--- src/rtl/rob_pkg.sv ---
// Request/response types and widths shared between the reorder buffer and
// its downstream memory responder.
package rob_pkg;
  localparam int ID_W   = 4;
  localparam int ADDR_W = 32;
  localparam int DATA_W = 32;

  typedef struct packed {
    logic [ID_W-1:0]   id;
    logic [ADDR_W-1:0] addr;
  } req_t;

  typedef struct packed {
    logic [ID_W-1:0]   id;
    logic [DATA_W-1:0] data;
  } rsp_t;
endpackage

--- src/rtl/vr_if.sv ---
// Valid/ready handshake bundle carrying N lanes of payload type T.
interface vr_if #(
  parameter type T = logic,
  parameter int  N = 1
);
  logic valid;
  logic ready;
  T     data [N];

  modport master (output valid, output data, input ready);
  modport slave  (input valid, input data, output ready);
endinterface

--- src/rtl/ooo_mem_bank.sv ---
// One memory bank: request FIFO, registered occupancy and a head-of-queue
// latency countdown; the head is done once the countdown has reached zero.
module ooo_mem_bank
  import rob_pkg::*;
#(
  parameter int DEPTH = 4,
  parameter int LAT   = 2
) (
  input  logic       clk,
  input  logic       rstn,
  input  logic       i_push,
  input  req_t       i_push_data,
  input  logic       i_pop,
  input  logic [1:0] i_jit,
  output logic       o_full,
  output logic       o_done,
  output req_t       o_head
);
  localparam int PTR_W = $clog2(DEPTH);
  localparam int OCC_W = $clog2(DEPTH) + 1;
  localparam int CNT_W = $clog2(LAT + 4);

  req_t             r_mem [DEPTH];
  logic [PTR_W-1:0] r_wptr;
  logic [PTR_W-1:0] r_rptr;
  logic [OCC_W-1:0] r_occ;
  logic [OCC_W-1:0] w_occ_nxt;
  logic [CNT_W-1:0] r_cnt;
  logic             w_load;

  assign o_full    = (r_occ == OCC_W'(DEPTH));
  assign o_done    = (r_occ != '0) && (r_cnt == '0);
  assign o_head    = r_mem[r_rptr];
  assign w_occ_nxt = r_occ + OCC_W'(i_push) - OCC_W'(i_pop);
  // A new head appears on a push into an empty bank or when a pop leaves entries behind.
  assign w_load    = (i_push && (r_occ == '0)) || (i_pop && (w_occ_nxt != '0));

  always_ff @(posedge clk or negedge rstn) begin
    if (!rstn) begin
      r_wptr <= '0;
      r_rptr <= '0;
      r_occ  <= '0;
      r_cnt  <= '0;
    end else begin
      if (i_push) r_wptr <= r_wptr + PTR_W'(1);
      if (i_pop)  r_rptr <= r_rptr + PTR_W'(1);
      r_occ <= w_occ_nxt;
      if (w_load)
        r_cnt <= CNT_W'(LAT - 1) + CNT_W'(i_jit);
      else if (r_cnt != '0)
        r_cnt <= r_cnt - CNT_W'(1);
    end
  end

  always_ff @(posedge clk) begin
    if (i_push) r_mem[r_wptr] <= i_push_data;
  end
endmodule

--- src/rtl/ooo_mem.sv ---
// Banked out-of-order memory responder: word-interleaved banks with staggered
// latency and round-robin response arbitration. OOO_MEM_JITTER_EN adds LFSR latency jitter.
module ooo_mem
  import rob_pkg::*;
#(
  parameter int          NUM_BANK   = 4,
  parameter int          BANK_DEPTH = 4,
  parameter int          BASE_LAT   = 2,
  parameter logic [31:0] DATA_KEY   = 32'hDEAD_BEEF
) (
  input logic  clk,
  input logic  rstn,
  vr_if.slave  mem_req_i,
  vr_if.master mem_rsp_o
);
  localparam int BANK_W = $clog2(NUM_BANK);

  function automatic int bank_lat(input int i);
    return BASE_LAT + i;
  endfunction

  req_t                w_req;
  req_t                w_head [NUM_BANK];
  rsp_t                w_rsp;
  logic [BANK_W-1:0]   w_sel;
  logic [BANK_W-1:0]   w_gnt;
  logic [BANK_W-1:0]   w_idx;
  logic [BANK_W-1:0]   r_gnt;
  logic [BANK_W-1:0]   r_ptr;
  logic                r_lock;
  logic                w_found;
  logic                w_vld;
  logic                w_hs;
  logic [NUM_BANK-1:0] w_full;
  logic [NUM_BANK-1:0] w_done;
  logic [NUM_BANK-1:0] w_push;
  logic [NUM_BANK-1:0] w_pop;
  logic [1:0]          w_jit;
  logic [31:0]         w_xor;

  assign w_req           = mem_req_i.data[0];
  assign w_sel           = w_req.addr[2 +: BANK_W];
  assign mem_req_i.ready = !w_full[w_sel];
  assign w_push          = (mem_req_i.valid && !w_full[w_sel]) ? (NUM_BANK'(1) << w_sel) : '0;

`ifdef OOO_MEM_JITTER_EN
  logic [7:0] r_lfsr;

  // x^8+x^6+x^5+x^4+1, advanced every cycle regardless of traffic.
  always_ff @(posedge clk or negedge rstn) begin
    if (!rstn) r_lfsr <= 8'hA5;
    else       r_lfsr <= {r_lfsr[6:0], r_lfsr[7] ^ r_lfsr[5] ^ r_lfsr[4] ^ r_lfsr[3]};
  end
  assign w_jit = r_lfsr[1:0];
`else
  assign w_jit = 2'b00;
`endif

  for (genvar g = 0; g < NUM_BANK; g++) begin : g_bank
    ooo_mem_bank #(
      .DEPTH (BANK_DEPTH),
      .LAT   (bank_lat(g))
    ) u_bank (
      .clk         (clk),
      .rstn        (rstn),
      .i_push      (w_push[g]),
      .i_push_data (w_req),
      .i_pop       (w_pop[g]),
      .i_jit       (w_jit),
      .o_full      (w_full[g]),
      .o_done      (w_done[g]),
      .o_head      (w_head[g])
    );
  end

  // A stalled grant stays locked so id/data hold until the consumer takes them.
  always_comb begin
    w_gnt   = r_ptr;
    w_found = 1'b0;
    w_idx   = '0;
    if (r_lock) begin
      w_gnt = r_gnt;
    end else begin
      for (int k = 0; k < NUM_BANK; k++) begin
        w_idx = r_ptr + BANK_W'(k);
        if (!w_found && w_done[w_idx]) begin
          w_gnt   = w_idx;
          w_found = 1'b1;
        end
      end
    end
  end

  assign w_vld           = w_done[w_gnt];
  assign w_hs            = w_vld && mem_rsp_o.ready;
  assign w_pop           = w_hs ? (NUM_BANK'(1) << w_gnt) : '0;
  assign w_xor           = 32'(w_head[w_gnt].addr) ^ DATA_KEY;
  assign w_rsp           = '{id: w_head[w_gnt].id, data: DATA_W'(w_xor)};
  assign mem_rsp_o.valid = w_vld;
  assign mem_rsp_o.data[0] = w_rsp;

  always_ff @(posedge clk or negedge rstn) begin
    if (!rstn) begin
      r_ptr  <= '0;
      r_gnt  <= '0;
      r_lock <= 1'b0;
    end else begin
      r_lock <= w_vld && !mem_rsp_o.ready;
      r_gnt  <= w_gnt;
      if (w_hs) r_ptr <= w_gnt + BANK_W'(1);
    end
  end
endmodule

--- src/flat_wrapper.sv ---
// flat-port wrapper written by rule: the top's interface ports become plain ports
module ooo_mem_flat import rob_pkg::*;
#(
  parameter int          NUM_BANK   = 4,
  parameter int          BANK_DEPTH = 4,
  parameter int          BASE_LAT   = 2,
  parameter logic [31:0] DATA_KEY   = 32'hDEAD_BEEF
)
  (clk, rstn, mem_req_i_valid, mem_req_i_data, mem_req_i_ready, mem_rsp_o_valid, mem_rsp_o_data, mem_rsp_o_ready);
  vr_if #(.T(req_t)) mem_req_i_i ();
  vr_if #(.T(rsp_t)) mem_rsp_o_i ();
  input logic clk;
  input logic rstn;
  input wire logic [$bits(mem_req_i_i.valid)-1:0] mem_req_i_valid;
  input wire logic [$bits(mem_req_i_i.data)-1:0] mem_req_i_data;
  output wire logic [$bits(mem_req_i_i.ready)-1:0] mem_req_i_ready;
  output wire logic [$bits(mem_rsp_o_i.valid)-1:0] mem_rsp_o_valid;
  output wire logic [$bits(mem_rsp_o_i.data)-1:0] mem_rsp_o_data;
  input wire logic [$bits(mem_rsp_o_i.ready)-1:0] mem_rsp_o_ready;
  assign mem_req_i_i.valid = mem_req_i_valid;
  assign mem_req_i_i.data = {>>{mem_req_i_data}};
  assign mem_req_i_ready = mem_req_i_i.ready;
  assign mem_rsp_o_valid = mem_rsp_o_i.valid;
  assign mem_rsp_o_data = {>>{mem_rsp_o_i.data}};
  assign mem_rsp_o_i.ready = mem_rsp_o_ready;
  ooo_mem #(.NUM_BANK(NUM_BANK), .BANK_DEPTH(BANK_DEPTH), .BASE_LAT(BASE_LAT), .DATA_KEY(DATA_KEY)) u_core (.clk(clk), .rstn(rstn), .mem_req_i(mem_req_i_i), .mem_rsp_o(mem_rsp_o_i));
endmodule
--- config.mk ---
export PLATFORM = ihp-sg13g2
export DESIGN_NAME = ooo_mem_flat
export DESIGN_NICKNAME = d
export VERILOG_FILES = /design/src/rtl/rob_pkg.sv /design/src/rtl/vr_if.sv /design/src/rtl/ooo_mem_bank.sv /design/src/rtl/ooo_mem.sv /design/src/flat_wrapper.sv
export SDC_FILE = /design/constraint.sdc
export NUM_CORES = 1
export LEC_CHECK = 0
export ABC_AREA = 1
export BUFFER_PORTS_ARGS = -buffer_cell sg13g2_buf_1
export CAP_MARGIN = 20
export CORE_MARGIN = 22
export CORE_UTILIZATION = 50
export CTS_CLUSTER_SIZE = 7
export DETAILED_ROUTE_END_ITERATION = 8
export GPL_ROUTABILITY_DRIVEN = 0
export GPL_TIMING_DRIVEN = 1
export PLACE_DENSITY = 0.69
export SETUP_SLACK_MARGIN = 0.1
export SLEW_MARGIN = 0
export SYNTH_ARGS = -nofsm -noshare
export SYNTH_HDL_FRONTEND = slang
export SYNTH_SLANG_ARGS = --single-unit
--- constraint.sdc ---
create_clock -name clk -period 2.05 [get_ports clk]
set_input_delay 0 -clock clk [delete_from_list [all_inputs] [get_ports clk]]
set_output_delay 0 -clock clk [all_outputs]
set_load 0.05 [all_outputs]
==> results of run 1 <==
synth_stat cells (6+ instances only):
library cell	instances
nor3_1	11
a22oi_1	120
nand4_1	7
buf_8	7
buf_4	9
dfrbpq_1	622
nor2b_1	42
nand3_1	34
a21oi_1	463
xnor2_1	23
nand2_2	33
nor2_1	188
nor2b_2	9
a221oi_1	72
o21ai_1	377
xor2_1	8
nand2_1	736
nand2b_1	18
a21oi_2	6
buf_1	276
nor2_2	18
inv_1	91
worst paths after layout:
kind,from,end,slack [ps],cells past startpoint
hold reg to reg,u_core.g_bank[0].u_bank.r_mem[0][3],u_core.g_bank[0].u_bank.r_mem[0][3],270,1
setup / recovery,u_core.g_bank[3].u_bank.r_cnt[0],u_core.g_bank[3].u_bank.r_cnt[1],-700,32
hold / removal,mem_req_i_data[23],u_core.g_bank[3].u_bank.r_mem[1][23],-0.8,3
max in group asynchronous,rstn,u_core.g_bank[0].u_bank.r_rptr[1],1220,4
min in group asynchronous,rstn,u_core.g_bank[1].u_bank.r_cnt[2],300,2
setup reg to reg,u_core.g_bank[3].u_bank.r_cnt[0],u_core.g_bank[3].u_bank.r_cnt[1],-700,32
what timing repair did:
action / 4_1_cts / 5_1_grt
hold endpoints to repair: 99 / 0
endpoints found under the setup margin: 114 / 336
gates resized for setup: 131 / 78
pin swaps: 37 / 37
cloned: 0 / 0
hold buffers: 31 / 0
setup buffers: 50 / 31
flip-flops by register name, indices dropped and copies added (netlist names):
register	count
u_core.g_bank.u_bank.r_wptr	8
u_core.g_bank.u_bank.r_cnt	13
u_core.r_lock	1
u_core.r_gnt	2
u_core.g_bank.u_bank.r_rptr	8
u_core.g_bank.u_bank.r_mem	576
u_core.g_bank.u_bank.r_occ	12
u_core.r_ptr	2
per-stage QoR:
stage	instances	setup WS, ps	setup TNS (ps)	util (%)	instance area, µm²
after floorplan	3767	-161.7	-1745	-	56610
after global placement	4097	-219.0	-6057	57.65	59920
after detailed placement	4097	-320.9	-11020	57.65	59920
after CTS	4292	-490.2	-25550	64.24	66770
after global routing	4323	-905.3	-54100	64.88	67440
final	4323	-699.2	-38490	64.88	67440
layout make-up:
cell class	count	area (µm²)
Multi-Input combinational cell	2178	19370
Clock buffer	113	5126
Timing Repair Buffer	739	7757
Fill cell	4976	36510
Tie cell	576	4180
Inverter	94	533.4
Clock inverter	1	5.443
Sequential cell	622	30470
per-layer routing:
metal,global-route usage [%],vias to the layer above
Metal5,0.09733,-
Metal4,0.3268,15
Metal3,18.38,811
Metal2,27.05,11805
Metal1,-,12981
worst max-delay path, delay by kind of cell, from the launching register on:
| kind | cells | cell delay, ps |
|---|---|---|
| simple gates | 21 | 1550 |
| buf+inv | 10 | 790 |
| xor+xnor | 1 | 100 |
| flops | 1 | 180 |
cell usage in the layout, fill, tap and decap left out, types with 23 or more instances in the layout:
cell type,Yosys,final
a21oi_1,463,463
a221oi_1,72,72
a22oi_1,120,120
buf_1,276,501
buf_16,0,129
buf_2,5,92
buf_4,9,31
buf_8,7,68
dfrbpq_1,622,621
dlygate4sd3_1,0,31
inv_1,91,87
nand2_1,736,694
nand2_2,33,75
nand3_1,34,34
nor2_1,188,182
nor2_2,18,24
nor2b_2,9,34
o21ai_1,377,377
tiehi,1,576
xnor2_1,23,23
kinds of logic after synthesis:
family                    share of synthesized area, %
and+or+nand+nor                                  16.33
AOI/OAI and AO/OA                                19.19
DFF                                              58.15
buffers and inverters                            5.460
xor gates and xnor gates                        0.8587
other                                          0.01385
==> results, run 1 <==
- The run finished, with violations left.
- The final reports fail on negative hold slack, max-fanout violations, negative setup slack.
- The largest single stage delay on the critical path is 180 ps.
- The count of state elements after synthesis is 622.
- The area growth from synthesis to layout is 28.69%.
- 0 antenna diodes ended up in the layout.
- At the later pin of the worst-skew pair, clock insertion delay measures 340 ps.
- The synthesized instance count is 3192.
- The clock net sink count is 622.
- The largest area contributor in the synthesized netlist is dfrbpq_1.
- The final hold violation count was 1.
- The first routing iteration left 1642 violations.
- After global routing the overflow that remains totals 0.
- Setup violations remaining at the end of the flow were counted as 72.
- The die covers 135200 µm².
- The I/O pin count is 78.
- The maximum clock skew at final layout is 6.008 ps.
- The initial antenna violation count came to 0.
- Each instance of the synthesized netlist takes up on average 16.42 µm².
- The ratio of routed vias to standard cells is 5.925.
- The final layout contains routed wiring with a total length of 119.3 mm.
- The required time reported for the critical path endpoint is 2270 ps.
- The count of warnings emitted by yosys is 1.
- The number of different library cells used by synthesis comes to 29.
- The count of nets left with antenna violations once routing finished came out at 0.
- The slack of the critical path is -699.2 ps.
- The number of buffers inserted during clock tree synthesis is 106.
- The critical path launch point type is a flip-flop.
- Once the floorplan was initialized, standard cells occupied 50.42% of the core.
- The post-synthesis instance area is 52410 µm².
- The detailed router put a total of 59.56 mm of wire on Metal2.
- Global routing used 11.24% of the available tracks.
- The endpoint kind of the worst setup timing path is a flip-flop.
- Of the synthesized area, sequential elements account for 58.15%.
- Cells with a size suffix above 1 make up 11.03% of the layout.
- The remaining routing DRC violations is 0.
- The floorplan step set the die height to 367.7 µm.
- The first global-routing pass estimated 178.5 mm of wire.
- The top cell type's share of synthesized area is 58.15%.
- By area the synthesized netlist is led by dfrbpq_1, nand2_1, a21oi_1.
- For the pin with the worst max-slew slack, the measured transition is 317.2 ps.
- Setup repair after global routing could not meet its margin everywhere.
- Clock-pin slew was measured on the worst setup and hold paths at 20 ps.
- The clock passes through at most 3 buffers.
- The Metal3 wire length is 53.30 mm.
- The start-to-end type of the worst setup path is reg2reg.
- The part of the cycle the worst path needs is 134.1%.
- The detailed router used layers up to and including Metal5.
- The number of max-cap violations is 0.
- Measured against its own limit, the worst slew margin works out to 87.35%.
- The tap cell count is 0.
- The vias after detailed routing is 25612.
- The number of global-route vias before repair is 25109.
- The placeable core area is 103900 µm².
- The length of the first detailed-routing pass in iterations is 5.
- TritonCTS built the clock tree.
- The top flip-flop cell by instance count after synthesis is dfrbpq_1.
- Dividing the detail-routed wire length by the instance count gives 27.59 µm.
- The critical path data arrival time is 2970 ps.
- In this run the worst path has a maximum fanout of 7.
- Summed over all nets, the half-perimeter wirelength after detailed placement is 89.05 mm.
- The worst min-delay path class is in2reg.
- The routed design could run at a clock period as short as 2749 ps.
- The cell row count is 85.
- The number of nets in the finished design is 4357.
- CTS built an H-tree with a depth of 4.
- The number of max-slew violations in the final report came to 0.
- The die is 367.7 µm wide.
- The maximum number of pins on one net before global-route repair is 17.
- The count of buffers inserted at the top-level ports is 77.
- Static timing analysis puts the maximum clock frequency at 363.7 MHz.
- The routed length on Metal4 is 5.938 mm.
- The worst hold slack is -0.7777 ps.
- The number of max-fanout violations in the final report is 1.
- The library cell used as clock root buffer is buf_16.
- The cell with the largest stage delay on the worst path is dfrbpq_1.
Power of run 1 is not shown: default switching activity piles up to over one toggle a cycle in this logic, so the estimate is an artifact.
==> inputs of run 2 (changes only) <==
- BUFFER_PORTS_ARGS: -buffer_cell sg13g2_buf_1 -> -buffer_cell sg13g2_buf_4
- CELL_PAD_IN_SITES_DETAIL_PLACEMENT: unset -> 2
- CELL_PAD_IN_SITES_GLOBAL_PLACEMENT: unset -> 2
- CORE_UTILIZATION: 50 -> 38
- PLACE_DENSITY: 0.69 -> 0.75
==> run 2 against run 1 <==
- maximum frequency shrank 20%
- critical path depth increased by 11
- count of clock-buffer cells in the layout is the same
- clock skew is 34 ps higher
- sequential cell count stayed put
- critical path type unchanged
- sequential share of layout area shrank 2.6 points
- via count rose by 13%
- final cell count is 3.0% higher
- the flow finishes with violations (max-fanout violations, negative setup slack)
- die area grew 28%
- worst hold slack improved by 120 ps
- highest routed layer unchanged
==> results, run 2 (synthesis gave the netlist of run 1 again) <==
- The run finished, with violations left.
- The final reports fail on max-fanout violations, negative setup slack.
- The vias after detailed routing is 29038.
- In this run the critical register-to-register path is captured at u_core.g_bank[0].u_bank.r_cnt[1].
- During I/O placement, the number of pins put on the boundary was 78.
- The height of the die is 415.4 µm.
- Setup repair after global routing could not meet its margin everywhere.
- The library cell used as clock root buffer is buf_16.
- The path class of the tightest hold or removal check is in2reg.
- The maximum number of buffers from clock root to sink is 3.
- The post-route netlist has 16.37% of its cells at a drive strength greater than 1.
- The die covers 172500 µm².
- The length of the first detailed-routing pass in iterations is 7.
- The start point of the worst hold path is mem_req_i_data[7].
- The placeable core area is 137400 µm².
- Buffers placed on the I/O ports in this run total 77.
- The number of max-slew violations in the final report was 0.
- The number of endpoints failing setup at the final stage is 103.
- The transition at the pin with the smallest max-transition slack is 342.7 ps.
- The hold-critical path endpoint is u_core.g_bank[2].u_bank.r_mem[2][7].
- Wire segments on Metal4 add up to 13.18 mm in the final route.
- The depth of the CTS H-tree is 4.
- For this run the aggregate overflow at the end of global routing stands at 0.
- The most frequent cell on the critical path is buf_8.
- In this run the worst path has a maximum fanout of 2.
- The slowest stage of the critical path belongs to the cell dfrbpq_2.
- Summed over all nets, wire length on Metal3 after detailed routing comes to 71.80 mm.
- The maximum operating frequency is 290.8 MHz.
- The initial antenna violation count was 0.
- The area growth from synthesis to layout is 36.50%.
- The number of max-fanout violations in the final report is 1.
- TritonCTS built the clock tree.
- The initial utilization of the core area, before any placement, comes to 38.13%.
- Final hold analysis gives a worst-case slack of 121.9 ps.
- The cell row count is 98.
- More flip-flops sit in one register than any other, and that register is u_core.g_bank.u_bank.r_mem.
- The maximum number of pins on one net before global-route repair is 17.
- The total routed wire length on the Metal2 layer is 98.26 mm.
- The flip-flop count of the largest register after layout is 576.
- The number of global-route vias before repair is 28755.
- In the final design database the tool counted 4488 nets.
- In the final layout, the registers with the most flip-flops are u_core.g_bank.u_bank.r_mem x576, u_core.g_bank.u_bank.r_cnt x13, u_core.g_bank.u_bank.r_occ x12.
- The final hold violation count was 0.
- The source of the worst register-to-register timing path is u_core.g_bank[0].u_bank.r_occ[1].
- The clock network latency to the later pin of the worst-skew pair is 370 ps.
- The global-route wire length before repair is 237.3 mm.
- Headroom to the max-slew limit came out at 86.33%.
- The number of cells on the worst hold path is 4.
- The ratio of routed vias to standard cells is 6.520.
- After detailed routing, the average wire length per cell comes to 41.17 µm.
- The remaining antenna violation count is 0.
- The floorplan step set the die width to 415.4 µm.
- The slack of the critical path is -1389 ps.
- The endpoint kind of the worst setup timing path is a flip-flop.
- For the final database, setup skew stands at 40.04 ps.
- On the worst path, the slowest cell contributes a delay of 200 ps.
- The final critical path takes up 167.7% of the cycle.
- The tree built by TritonCTS fans out to 622 sinks.
- STA puts the critical path data required time at 2290 ps.
- Counting I/O delays and the setup requirement, the final critical path takes 3439 ps.
- The length in cells of the worst reg-to-reg path is 43.
- The worst setup slack for register-to-register paths is -1390 ps.
- After legalization and detailed placement, the total HPWL measured 117.0 mm.
- The number of max-cap violations is 0.
- The design received a total of 0 well taps at floorplan.
- The critical path data arrival time is 3680 ps.
- The top routing layer in use is Metal5.
- The remaining routing DRC violations is 0.
- Summed over all layers, the routed wires come to 183.4 mm.
- The most frequent standard cell in the layout excluding fill and tap cells is nand2_1.
- The first routing iteration left 2374 violations.
- The overall track demand over capacity in global routing is 12.10%.
- After clock tree synthesis, the clock-pin slew on the worst setup and hold paths is 30 ps.
- The number of diodes added for antenna fixing is 0.
- The start-to-end type of the worst setup path is reg2reg.
- The number of buffers inserted during clock tree synthesis is 106.
- STA classifies the critical path startpoint as a flip-flop.
- In the layout the commonest cells are nand2_1, dfrbpq_1, tiehi.
## run 2: cell count changes in the layout (fill, tap and decap cells not counted), sizes merged
cell         previous run  this run
buf                   821       944
dlygate4sd3            31        39
## run 2: metrics by stage
stage | worst slack (ps) | area [µm²] | instances | utilization, % | setup TNS [ps]
floorplan | -161.7 | 56610 | 3767 | - | -1745
global placement | -319.3 | 60650 | 4138 | 44.12 | -10820
detailed placement | -568.1 | 60660 | 4139 | 44.13 | -25660
CTS | -744.7 | 68570 | 4384 | 49.89 | -40930
global route | -1550 | 71530 | 4454 | 52.04 | -129150
finish | -1389 | 71530 | 4454 | 52.04 | -73810
## run 2: worst max path at each step
| stage | from | to | slack, ps | depth (start not counted) |
|---|---|---|---|---|
| CTS | u_core.g_bank[3].u_bank.r_cnt[0] | mem_rsp_o_data[31] | -740 | 20 |
| global route | u_core.g_bank[0].u_bank.r_occ[1] | u_core.g_bank[0].u_bank.r_cnt[1] | -1550 | 43 |
| floorplan | u_core.g_bank[1].u_bank.r_occ[1] | u_core.g_bank[3].u_bank.r_cnt[0] | -160 | 27 |
| global placement | u_core.g_bank[0].u_bank.r_cnt[0] | u_core.g_bank[3].u_bank.r_cnt[0] | -320 | 28 |
| detailed placement | u_core.g_bank[3].u_bank.r_occ[2] | u_core.g_bank[3].u_bank.r_cnt[0] | -570 | 26 |
| finish | u_core.g_bank[0].u_bank.r_occ[1] | u_core.g_bank[0].u_bank.r_cnt[1] | -1390 | 43 |
## run 2: metal layers
| metal | global-route usage [%] | up-vias |
|---|---|---|
| Metal1 | - | 13259 |
| Metal2 | 31.00 | 14566 |
| Metal3 | 18.17 | 1192 |
| Metal4 | 0.5678 | 21 |
| Metal5 | 0 | - |
## run 2: worst max-delay path: cells and delay by family (launching register included)
family | cells | cell delay [ps]
flops | 1 | 200
buf+inv | 39 | 2850
simple gates | 4 | 250
## run 2: layout make-up
class                   instances  area (µm²)
flip-flops and latches        622       30480
clock inverters                 1       5.443
inverters                      94       575.2
repair buffers                870       11720
tie cells                     576        4180
fillers                      8343       65910
multi-input cells            2178       19450
clock buffers                 113        5126
## run 2: what timing repair did
item / CTS / global route
hold endpoints to repair: 90 / 5
gates resized for setup: 214 / 340
setup endpoints to repair: 457 / 599
setup buffers: 95 / 68
hold buffers: 37 / 2
pin swaps: 62 / 60
Power of run 2 is left out for the same reason.
